File: src/rtl/serial_pkg.sv
// Shared definitions for the serial link: FSM states, line levels and parity.
// The transmit and receive ends both import this package.
package serial_pkg;

    typedef enum logic [2:0] {
        IDLE   = 3'd0,
        START  = 3'd1,
        DATA   = 3'd2,
        PARITY = 3'd3,
        STOP   = 3'd4
    } tx_state_e;

    localparam logic LINE_IDLE = 1'b1;
    localparam logic START_BIT = 1'b0;

    // Widest payload the parity helper accepts; narrower words are zero-extended.
    localparam int unsigned PARITY_MAX_W = 64;

    function automatic logic parity_bit(input logic [PARITY_MAX_W-1:0] data,
                                        input logic                    odd);
        return (^data) ^ odd;
    endfunction

endpackage

File: src/rtl/serial_baud_counter.sv
// Bit-period timer: counts 0..CLKS_PER_BIT-1 and pulses tick at the terminal count.
// clear holds the count at zero so every bit period starts aligned to a state change.
module serial_baud_counter #(
    parameter int unsigned CLKS_PER_BIT = 4
) (
    input  logic clock,
    input  logic reset,
    input  logic clear,
    output logic tick
);

    localparam int unsigned CNT_W = (CLKS_PER_BIT > 1) ? $clog2(CLKS_PER_BIT) : 1;
    localparam logic [CNT_W-1:0] TERMINAL = CNT_W'(CLKS_PER_BIT - 1);

    logic [CNT_W-1:0] cnt_q, cnt_d;

    // tick is not gated by clear: the FSM derives clear from the transition tick causes.
    assign tick = (cnt_q == TERMINAL);

    always_comb begin
        cnt_d = cnt_q;
        if (clear || tick) begin
            cnt_d = '0;
        end else begin
            cnt_d = cnt_q + 1'b1;
        end
    end

    always_ff @(posedge clock or posedge reset) begin
        if (reset) begin
            cnt_q <= '0;
        end else begin
            cnt_q <= cnt_d;
        end
    end

endmodule

File: src/rtl/serial_frame_tx.sv
// Parallel-to-serial frame transmitter: start bit, DATA_W bits LSB first,
// optional parity bit, stop bit; each bit held for CLKS_PER_BIT clocks.
module serial_frame_tx
    import serial_pkg::*;
#(
    parameter int unsigned DATA_W       = 8,
    parameter int unsigned CLKS_PER_BIT = 4,
    parameter bit          PARITY_EN    = 1'b1,
    parameter bit          PARITY_ODD   = 1'b0
) (
    input  logic              clock,
    input  logic              reset,
    input  logic [DATA_W-1:0] tx_data,
    input  logic              tx_valid,
    output logic              tx_ready,
    output logic              tx_serial,
    output logic              tx_busy,
    output logic              tx_done
);

    localparam int unsigned IDX_W = (DATA_W > 1) ? $clog2(DATA_W) : 1;
    localparam logic [IDX_W-1:0] LAST_IDX = IDX_W'(DATA_W - 1);

    tx_state_e         state_q, state_d;
    logic [DATA_W-1:0] shift_q, shift_d;
    logic [IDX_W-1:0]  idx_q, idx_d;
    logic [IDX_W-1:0]  idx_next;
    logic              serial_q, serial_d;
    logic              done_q, done_d;
    logic              baud_clear;
    logic              baud_tick;
    logic              parity_val;

    serial_baud_counter #(
        .CLKS_PER_BIT(CLKS_PER_BIT)
    ) u_baud (
        .clock (clock),
        .reset (reset),
        .clear (baud_clear),
        .tick  (baud_tick)
    );

    assign idx_next   = idx_q + 1'b1;
    // Parity is taken from the word latched at the handshake, not the live input.
    assign parity_val = parity_bit(PARITY_MAX_W'(shift_q), PARITY_ODD);

    always_comb begin
        state_d  = state_q;
        shift_d  = shift_q;
        idx_d    = idx_q;
        serial_d = serial_q;
        done_d   = 1'b0;

        case (state_q)
            IDLE: begin
                serial_d = LINE_IDLE;
                if (tx_valid) begin
                    shift_d  = tx_data;
                    idx_d    = '0;
                    serial_d = START_BIT;
                    state_d  = START;
                end
            end

            START: begin
                if (baud_tick) begin
                    idx_d    = '0;
                    serial_d = shift_q[0];
                    state_d  = DATA;
                end
            end

            DATA: begin
                if (baud_tick) begin
                    if (idx_q == LAST_IDX) begin
                        idx_d = '0;
                        if (PARITY_EN) begin
                            serial_d = parity_val;
                            state_d  = PARITY;
                        end else begin
                            serial_d = LINE_IDLE;
                            state_d  = STOP;
                        end
                    end else begin
                        idx_d    = idx_next;
                        serial_d = shift_q[idx_next];
                    end
                end
            end

            PARITY: begin
                if (baud_tick) begin
                    idx_d    = '0;
                    serial_d = LINE_IDLE;
                    state_d  = STOP;
                end
            end

            STOP: begin
                if (baud_tick) begin
                    idx_d    = '0;
                    serial_d = LINE_IDLE;
                    done_d   = 1'b1;
                    state_d  = IDLE;
                end
            end

            default: begin
                idx_d    = '0;
                serial_d = LINE_IDLE;
                state_d  = IDLE;
            end
        endcase
    end

    // The baud count restarts on every state change and is held at zero while idle.
    assign baud_clear = (state_q == IDLE) || (state_d != state_q);

    always_ff @(posedge clock or posedge reset) begin
        if (reset) begin
            state_q  <= IDLE;
            shift_q  <= '0;
            idx_q    <= '0;
            serial_q <= LINE_IDLE;
            done_q   <= 1'b0;
        end else begin
            state_q  <= state_d;
            shift_q  <= shift_d;
            idx_q    <= idx_d;
            serial_q <= serial_d;
            done_q   <= done_d;
        end
    end

    assign tx_ready  = (state_q == IDLE);
    assign tx_busy   = (state_q != IDLE);
    assign tx_serial = serial_q;
    assign tx_done   = done_q;

endmodule
File: config.mk
export PLATFORM = asap7
export DESIGN_NAME = serial_frame_tx
export DESIGN_NICKNAME = d
export VERILOG_FILES = /design/src/rtl/serial_pkg.sv /design/src/rtl/serial_baud_counter.sv /design/src/rtl/serial_frame_tx.sv
export SDC_FILE = /design/constraint.sdc
export NUM_CORES = 1
export LEC_CHECK = 0
export ABC_AREA = 1
export BUFFER_PORTS_ARGS = -buffer_cell BUFx2_ASAP7_75t_R
export CAP_MARGIN = 20
export CORE_MARGIN = 3
export CORE_UTILIZATION = 55
export CORNER = BC
export DETAILED_ROUTE_END_ITERATION = 10
export GPL_ROUTABILITY_DRIVEN = 0
export PLACE_DENSITY_LB_ADDON = 0.1
export SETUP_SLACK_MARGIN = 40.0
export SYNTH_ARGS = -nofsm -noshare
export SYNTH_HDL_FRONTEND = slang
export SYNTH_SLANG_ARGS = --single-unit
File: constraint.sdc
# times in ps, capacitances in fF
create_clock -name clock -period 200 [get_ports clock]
set_clock_uncertainty 10 [all_clocks]
set_input_delay 40 -clock clock [delete_from_list [all_inputs] [get_ports clock]]
set_output_delay 40 -clock clock [all_outputs]
set_load 2 [all_outputs]
==> impl_metrics.env, run 1 <==
export IMPL_status="completed"
export IMPL_wl_um=337
export IMPL_synth_area_leaders="DFFASRHQNx1 40%, XOR2x2 8.6%, AND3x1 5.7%"
export IMPL_via_per_inst=5.78
export IMPL_slew_headroom_pct=84.7
export IMPL_num_rows=19
export IMPL_cts_tree="built"
export IMPL_peakVddDrop_mv=26.8
export IMPL_fin_crit_sh_pct=92.1
export IMPL_nets=177
export IMPL_synth_cells=118
export IMPL_synth_simple_area_share_pct=25.9
export IMPL_synth_top_area_cell="DFFASRHQNx1"
export IMPL_cts_hold_buf=0
export IMPL_synthXorXnorAreaFrac_pct=8.56
export IMPL_period_needed_ps=184
export IMPL_hold_path_class="input pin to async pin"
export IMPL_netlist_area_leader_share_pct=40.4
export IMPL_ant_nets=0
export IMPL_cp_required_ps=150
export IMPL_yosys_cell_types_count=25
export IMPL_wl_per_cell_um=1.66
export IMPL_drv_cap=0
export IMPL_critPathMaxFanout=4
export IMPL_drive_gt1_share_pct=40.6
export IMPL_drc=0
export IMPL_ys_seq_area_share_pct=40.4
export IMPL_fin_setup_tns_ps=0
export IMPL_synth_compound_area_share_pct=15.2
export IMPL_synth_adder_area_share_pct=0
export IMPL_path_class="flip-flop to output port"
export IMPL_postSynthAreaPerCell_um2=0.143
export IMPL_num_antenna_cells=0
export IMPL_worst_slew_pin_slew_ps=49.1
export IMPL_core_um2=28.3
export IMPL_setup_viol=0
export IMPL_critPathSlowestCell="DFFASRHQNx1"
export IMPL_grt_pass1_wl_um=532
export IMPL_die_area_um2=133
export IMPL_synth_comb_area_leader="simple AND/OR/NAND/NOR gates"
export IMPL_insertion_delay_ps=34
export IMPL_cts_sinks=18
export IMPL_clock_root_buffer="BUFx2"
export IMPL_first_pass_iters=2
export IMPL_maxSlewViolCount=0
export IMPL_synth_seq_cells=18
export IMPL_cp_num_buf_inv=2
export IMPL_dpl_hpwl_um=251
export IMPL_io_pins=15
export IMPL_cp_arrival_ps=134
export IMPL_grt_max_degree=12
export IMPL_h_tree_depth=1
export IMPL_syn_area_um2=16.9
export IMPL_grt_total_usage_pct=3.06
export IMPL_grt_pass1_vias=1122
export IMPL_r2r_setup_slack_ps=19
export IMPL_powerDensity_mw_per_mm2=50600
export IMPL_r2r_end="idx_q[0]"
export IMPL_end_kind="output port"
export IMPL_hold_viol=0
export IMPL_slowest_delay_ps=51
export IMPL_area_growth_synth_to_final_pct=29.0
export IMPL_ff2ff_path_depth=7
export IMPL_critPathLaunchType="flip-flop"
export IMPL_p_total_mw=1.10
export IMPL_cts_buffers_inserted=3
export IMPL_cts_max_path_buffers=2
export IMPL_critical_path_cell_chain="AND3x4, INVx8, BUFx6f"
export IMPL_fmax_ghz=5.43
export IMPL_start_util_pct=59.7
export IMPL_path_delay_family="flip-flops"
export IMPL_path_clk_slew_ps=23
export IMPL_drtIter0Drc=10
export IMPL_worst_slack_ps=15.8
export IMPL_yosys_warnings=1
export IMPL_grt_overflow=0
export IMPL_worstReg2RegStart="state_q[2]"
export IMPL_port_buffers=14
export IMPL_vias=1174
export IMPL_grt_setup_unrepaired="true"
export IMPL_pre_cts_slack_ps=19.0
export IMPL_cellLeakagePower_nw=12.8
export IMPL_die_height_um=11.5
export IMPL_die_x_um=11.5
export IMPL_fillers=130
## worst register-to-register path, stage delays in order (launching register included)
cell	delay (ps)
DFFASRHQNx1	51
BUFx6f	17
BUFx6f	13
INVx3	6
OR4x1	30
AND2x4	21
OAI21x1	6
OA21x2	17
## placed cells by master (no fill, tap or decap), types with 3 or more instances in the layout
cell / n
DFFASRHQNx1: 18
TIEHIx1: 18
BUFx2: 16
INVx1: 14
AND3x1: 10
BUFx3: 10
NAND2x1: 9
XOR2x2: 9
BUFx6f: 8
NOR2x1: 7
OA21x2: 6
AO21x1: 6
AND2x2: 5
NAND3x1: 5
AOI21x1: 4
NAND2x2: 3
OAI21x1: 3
## metrics by stage
stage | area (µm²) | instances | hold slack (ps) | utilization (%)
global route | 21.8 | 203 | 3.64 | 77.0
floorplan | 17.6 | 135 | 29.6 | -
global placement | 19.2 | 184 | 32.7 | 68.1
CTS | 21.1 | 199 | 3.04 | 74.7
detailed placement | 19.2 | 184 | 32.0 | 68.1
finish | 21.8 | 203 | 3.38 | 77.0
## flip-flops by register name (all words and copies together), names as in the netlist
name / cells
shift_q: 8
idx_q: 3
state_q: 3
u_baud.cnt_q: 2
tx_done: 1
tx_serial: 1
## synthesized netlist by cell type
cell type and instances:
BUFx2 3, AO32x1 1, AO221x1 1, INVx8 1
OA21x2 6, OAI22x1 1, NOR2x1 7, AND3x1 11
TIEHIx1 1, BUFx12f 1, BUFx6f 2, AO21x2 2
DFFASRHQNx1 18, AND2x4 1, NAND2x2 1, AND3x4 1
XOR2x2 9, AOI21x1 4, NAND3x1 5, NAND2x1 10
INVx1 16, OAI21x1 3, OR4x1 1, AO21x1 6
AND2x2 6
## worst max path at each step
stage | start | end | slack [ps] | cells past startpoint
2_1_floorplan | state_q[0] | idx_q[0] | 26 | 7
3_3_place_gp | state_q[2] | idx_q[0] | 22 | 6
3_5_place_dp | state_q[2] | idx_q[0] | 19 | 6
4_1_cts | state_q[2] | tx_busy | 15 | 3
5_1_grt | state_q[0] | tx_busy | 13 | 3
6_report | state_q[2] | tx_busy | 16 | 3
## report_power, final
group | switching, mW | internal, mW
Sequential | 0.0552 | 0.214
Clock | 0.0426 | 0.0428
Combinational | 0.333 | 0.413
Total | 0.430 | 0.670
## logic make-up (layout without fill, tap and decap cells)
logic type | count (synthesis) | in the layout
AOI/OAI and AO/OA | 24 | 24
xor gates and xnor gates | 9 | 9
buffers and inverters | 23 | 52
DFF | 18 | 18
other | 1 | 18
and+or+nand+nor | 43 | 44
## what timing repair did
action                                  CTS  global route
setup buffers                            10             4
pin swaps                                 5             5
hold endpoints to repair                  0             0
cloned                                    1             0
endpoints found under the setup margin   15            17
resized for setup                        14             5
## layout make-up
type | count | area, µm² | area share [%]
clock buffers | 4 | 0.394 | 1.81
well taps | 38 | 1.11 | 5.09
inverters | 17 | 0.889 | 4.09
flip-flops and latches | 18 | 6.82 | 31.4
tie cells | 18 | 0.787 | 3.62
repair buffers | 31 | 2.99 | 13.7
multi-input cells | 77 | 8.76 | 40.3
## metal layers
metal / track usage (%) / wire (µm) / up-vias
M1: - / - / 454
M2: 5.65 / 110 / 623
M3: 6.31 / 165 / 87
M4: 1.95 / 49 / 10
M5: 0.954 / 11 / 0
M6: 0 / 0 / 0
M7: 0 / 0 / -
(Power assumes the default switching activity.)
==> run 2, diff against run 1 <==
Settings changed: CORE_ASPECT_RATIO set to 0.6.
==> run 2 against run 1 <==
Net effect:
- sequential share of layout area rose by 0.23 points
- cell count fell by 3.4%
- setup slack improved by 4.6 ps
- first-iteration DRC count rose to 5.2 times the previous value
- sequential cell count did not move
- clock-buffer cell count did not move
- design area fell by 0.74%
- die area rose by 1.6%
- register-to-register slack improved by 5 ps
==> impl_metrics.env, run 2 (synthesis gave the netlist of run 1 again) <==
export IMPL_hold_viol=0
export IMPL_fillers=118
export IMPL_period_needed_ps=180
export IMPL_p_clk_share_pct=7.6
export IMPL_drive_gt1_share_pct=42.3
export IMPL_critPathSlowestCell="DFFASRHQNx1"
export IMPL_io_pins=15
export IMPL_fin_crit_sh_pct=89.8
export IMPL_fin_setup_tns_ps=0
export IMPL_grt_pass1_vias=1065
export IMPL_drv_cap=0
export IMPL_cp_startpoint="state_q[1]"
export IMPL_via_per_inst=6.07
export IMPL_grt_busiest_layer="M2"
export IMPL_num_rows=14
export IMPL_die_area_um2=135
export IMPL_critical_path_cell_chain="AND3x4, INVx8, BUFx6f"
export IMPL_drtIter0Drc=52
export IMPL_r2r_setup_slack_ps=23
export IMPL_pwr_share_comb_pct=68.8
export IMPL_die_height_um=10.3
export IMPL_cp_required_ps=150
export IMPL_worstReg2RegStart="state_q[0]"
export IMPL_slowest_delay_ps=47
export IMPL_h_tree_depth=1
export IMPL_hold_path_class="input pin to flip-flop"
export IMPL_crit_end="tx_busy"
export IMPL_cts_sinks=18
export IMPL_clock_root_buffer="BUFx2"
export IMPL_vias=1190
export IMPL_m4_usage_pct=2.20
export IMPL_slew_headroom_pct=69.7
export IMPL_netSwitchingPower_uw=440
export IMPL_cts_max_path_buffers=2
export IMPL_die_x_um=13.1
export IMPL_cp_arrival_ps=130
export IMPL_largest_register_ffs=8
export IMPL_status="completed"
export IMPL_ff2ff_path_depth=7
export IMPL_setup_viol=0
export IMPL_layout_common_cells="18 x DFFASRHQNx1, 18 x TIEHIx1, 17 x BUFx3, 15 x BUFx2, 13 x INVx1"
export IMPL_maxSlewViolCount=0
export IMPL_worst_slew_pin_slew_ps=96.9
export IMPL_grt_overflow=0
export IMPL_seqPwrFrac_pct=23.6
export IMPL_cellLeakagePower_nw=12.7
export IMPL_swShare_pct=39.4
export IMPL_critPathMaxFanout=4
export IMPL_grt_util_m3_pct=5.14
export IMPL_peakVddDrop_mv=10.2
export IMPL_core_um2=26.7
export IMPL_cts_buffers_inserted=3
export IMPL_port_buffers=14
export IMPL_ant_nets=0
export IMPL_wl_um=352
export IMPL_dpl_hpwl_um=248
export IMPL_nets=180
export IMPL_insertion_delay_ps=33
export IMPL_first_pass_iters=3
export IMPL_fmax_ghz=5.57
export IMPL_multi_input_comb_area_um2=8.76
export IMPL_layout_area_seq_um2=6.82
export IMPL_r2r_end="idx_q[0]"
export IMPL_place_area_um2=18.9
export IMPL_m2_usage_pct=6.55
export IMPL_grt_max_degree=16
export IMPL_path_class="flip-flop to output port"
export IMPL_end_kind="output port"
export IMPL_reg_top3="shift_q: 8 flops, idx_q: 3 flops, state_q: 3 flops"
export IMPL_stdcell_area_um2=21.6
export IMPL_internal_power_uw=677
export IMPL_grt_total_usage_pct=3.04
export IMPL_drc=0
export IMPL_wl_per_cell_um=1.80
export IMPL_critPathLaunchType="flip-flop"
export IMPL_start_util_pct=63.1
export IMPL_grt_pass1_wl_um=531
export IMPL_hold_ws_ps=8.27
export IMPL_cts_tree="built"
export IMPL_path_clk_slew_ps=23
export IMPL_grt_setup_unrepaired="true"
export IMPL_top_register="shift_q"
export IMPL_powerDensity_mw_per_mm2=51700
export IMPL_area_growth_synth_to_final_pct=28.0
export IMPL_num_antenna_cells=0
-- run 2: changes by cell type in the layout (fill, tap and decap cells not counted) --
cell     previous run  this run
NAND2x2             3         2
BUFx6f              8         5
NAND2x1             9        10
BUFx2              16        15
NOR2x2              0         1
INVx1              14        13
INVx3               1         2
NOR2x1              7         6
BUFx3              10        17
-- run 2: through the flow --
| step | power, mW | instances | utilization, % | setup WS (ps) |
|---|---|---|---|---|
| after floorplan | 0.852 | 135 | - | 25.6 |
| after global routing | 1.15 | 196 | 80.8 | 16.8 |
| final | 1.12 | 196 | 80.8 | 20.4 |
| after CTS | 1.07 | 193 | 78.5 | 20.4 |
| after global placement | 0.874 | 174 | 70.8 | 20.5 |
| after detailed placement | 0.883 | 174 | 70.8 | 18.4 |
-- run 2: what timing repair did --
action / 4_1_cts / 5_1_grt
hold buffers: 0 / 0
pin swaps: 4 / 3
gates cloned: 0 / 1
setup buffers: 15 / 2
resized for setup: 12 / 8
endpoints found under the setup margin: 15 / 12
-- run 2: how the worst min path moves through the flow --
stage | start | end | cells past startpoint
2_1_floorplan | u_baud.cnt_q[1] | u_baud.cnt_q[1] | 1
3_3_place_gp | u_baud.cnt_q[1] | u_baud.cnt_q[1] | 1
3_5_place_dp | u_baud.cnt_q[1] | u_baud.cnt_q[1] | 1
4_1_cts | tx_data[5] | shift_q[5] | 2
5_1_grt | tx_data[4] | shift_q[4] | 2
6_report | tx_data[4] | shift_q[4] | 2
-- run 2: cell type report --
class                      count  area share (%)
timing repair buffer          34            14.3
clock buffer                   4            1.82
tie                           18            3.65
tap                           28            3.78
sequential                    18            31.6
inverter                      17            4.25
multi-input combinational     77            40.6
-- run 2: per-layer routing --
metal / part of all wire [%] / up-vias / routed length, µm
M5: 2.8 / 0 / 10
M2: 34 / 637 / 120
M1: - / 460 / -
M6: 0 / 0 / 0
M7: 0 / - / 0
M4: 18 / 9 / 63
M3: 45 / 84 / 158
-- run 2: critical path, delay by kind of cell (launching register included) --
family	cells	cell delay, ps
AND/OR/NAND/NOR	1	29
buffers and inverters	2	18
flip-flops	1	47
-- run 2: power groups by stage --
| stage | sequential, mW | combinational [mW] | clock, mW |
|---|---|---|---|
| floorplan | 0.268 | 0.584 | 0 |
| global placement | 0.286 | 0.588 | 0 |
| detailed placement | 0.286 | 0.596 | 0 |
| CTS | 0.262 | 0.726 | 0.0852 |
| global route | 0.266 | 0.796 | 0.0898 |
| finish | 0.263 | 0.768 | 0.0851 |
==> run 3, diff against run 2 <==
Settings changed: CORE_MARGIN 3 to not set.
==> run 3 against run 2 <==
Net effect:
- design area fell by 0.27%
- first-iteration DRC count fell by 54%
- clock power rose by 3.2%
==> impl_metrics.env, run 3 (synthesis gave the netlist of run 1 again) <==
export IMPL_cp_num_buf_inv=2
export IMPL_critPathMaxFanout=4
export IMPL_grt_pass1_wl_um=515
export IMPL_powerDensity_mw_per_mm2=51600
export IMPL_grt_total_usage_pct=6.93
export IMPL_fin_crit_sh_pct=90.2
export IMPL_slowest_delay_ps=48
export IMPL_seqPwrFrac_pct=24.1
export IMPL_cts_buffers_inserted=3
export IMPL_cts_sinks=18
export IMPL_cp_required_ps=150
export IMPL_path_class="flip-flop to output port"
export IMPL_die_height_um=6.29
export IMPL_grt_overflow=0
export IMPL_peakVddDrop_mv=11.0
export IMPL_end_kind="output port"
export IMPL_netSwitchingPower_uw=438
export IMPL_vias=1223
export IMPL_cellLeakagePower_nw=12.4
export IMPL_hold_ws_ps=6.72
export IMPL_instances_no_fill=198
export IMPL_setup_viol=0
export IMPL_critical_path_cell_chain="AND3x4, INVx8, BUFx6f"
export IMPL_drc=0
export IMPL_worst_slew_pin_slew_ps=96.9
export IMPL_start_util_pct=58.9
export IMPL_critPathSlowestCell="DFFASRHQNx1"
export IMPL_period_needed_ps=180
export IMPL_cp_arrival_ps=130
export IMPL_fin_setup_tns_ps=0
export IMPL_dpl_cell_count=176
export IMPL_hold_path_class="input pin to flip-flop"
export IMPL_core_um2=28.6
export IMPL_port_buffers=14
export IMPL_area_growth_synth_to_final_pct=27.7
export IMPL_swShare_pct=39.4
export IMPL_reg_top3="shift_q: 8 flops, idx_q: 3 flops, state_q: 3 flops"
export IMPL_clock_root_buffer="BUFx2"
export IMPL_layout_common_cells="18 x DFFASRHQNx1, 18 x TIEHIx1, 17 x BUFx3, 16 x BUFx2, 12 x INVx1"
export IMPL_hold_viol=0
export IMPL_cts_hold_buf=0
export IMPL_num_rows=15
export IMPL_slew_headroom_pct=69.7
export IMPL_via_per_inst=6.18
export IMPL_io_pins=15
export IMPL_die_area_um2=57.5
export IMPL_maxSlewViolCount=0
export IMPL_fin_util_pct=75.2
export IMPL_dpl_hpwl_um=229
export IMPL_die_x_um=9.15
export IMPL_top_register="shift_q"
export IMPL_grt_setup_unrepaired="true"
export IMPL_drive_gt1_share_pct=42.3
export IMPL_grt_pass1_vias=1054
export IMPL_wl_per_cell_um=1.61
export IMPL_status="completed"
export IMPL_insertion_delay_ps=35
export IMPL_h_tree_depth=1
export IMPL_critPathLaunchType="flip-flop"
export IMPL_path_clk_slew_ps=25
export IMPL_num_antenna_cells=0
export IMPL_fmax_ghz=5.54
export IMPL_path_delay_family="flip-flops"
export IMPL_cts_max_path_buffers=2
export IMPL_first_pass_iters=3
export IMPL_cts_tree="built"
export IMPL_pwr_share_comb_pct=68.0
export IMPL_wl_um=319
export IMPL_largest_register_ffs=8
export IMPL_p_clk_share_pct=7.9
export IMPL_ant_nets=0
export IMPL_internal_power_uw=673
export IMPL_grt_max_degree=16
export IMPL_drv_cap=0
export IMPL_drtIter0Drc=24
export IMPL_nets=180
run 3: power groups by stage:
stage                     logic [mW]  clock network, mW  registers [mW]
after detailed placement       0.596                  0           0.287
after global placement         0.588                  0           0.285
after CTS                      0.712             0.0869           0.267
after floorplan                0.584                  0           0.268
final                          0.756             0.0878           0.268
after global routing           0.781             0.0904           0.273
run 3: per-layer routing:
| layer | wire length, µm | vias to the layer above | part of all wire (%) | global-route usage [%] |
|---|---|---|---|---|
| M1 | - | 460 | - | - |
| M2 | 123 | 665 | 39 | 17.9 |
| M3 | 147 | 92 | 46 | 12.2 |
| M4 | 45 | 6 | 14 | 3.12 |
| M5 | 2 | 0 | 0.63 | 0.595 |
| M6 | 0 | 0 | 0 | 0 |
| M7 | 0 | - | 0 | 0 |
run 3: final timing paths:
| kind | start | end | slack [ps] | depth (start not counted) |
|---|---|---|---|---|
| worst max-delay path | state_q[1] | tx_busy | 20 | 3 |
| worst min-delay path | tx_data[5] | shift_q[5] | 7 | 2 |
| worst max register to register | state_q[0] | tx_serial | 27 | 7 |
| worst min register to register | u_baud.cnt_q[0] | u_baud.cnt_q[1] | 32 | 1 |
| max in group asynchronous | reset | state_q[0] | 115 | 3 |
| min in group asynchronous | reset | idx_q[2] | 12 | 2 |
run 3: final cells by class:
| type | count | area [µm²] |
|---|---|---|
| Sequential cell | 18 | 6.82 |
| Tie cell | 18 | 0.787 |
| Tap cell | 30 | 0.875 |
| Multi-Input combinational cell | 77 | 8.70 |
| Clock buffer | 4 | 0.394 |
| Timing Repair Buffer | 34 | 3.02 |
| Fill cell | 136 | 7.12 |
| Inverter | 17 | 0.933 |
run 3: per-stage QoR:
stage / area (µm²) / setup slack [ps] / power (mW)
2_1_floorplan: 17.6 / 25.6 / 0.852
3_3_place_gp: 19.0 / 21.0 / 0.873
3_5_place_dp: 19.0 / 18.6 / 0.883
4_1_cts: 21.0 / 19.6 / 1.07
5_1_grt: 21.5 / 16.7 / 1.14
6_report: 21.5 / 19.6 / 1.11
run 3: what timing repair did:
item / CTS / global route
hold endpoints to repair: 0 / 0
setup endpoints to repair: 15 / 11
resized for setup: 14 / 4
setup buffers: 13 / 4
gates cloned: 0 / 1
pin swaps: 4 / 7
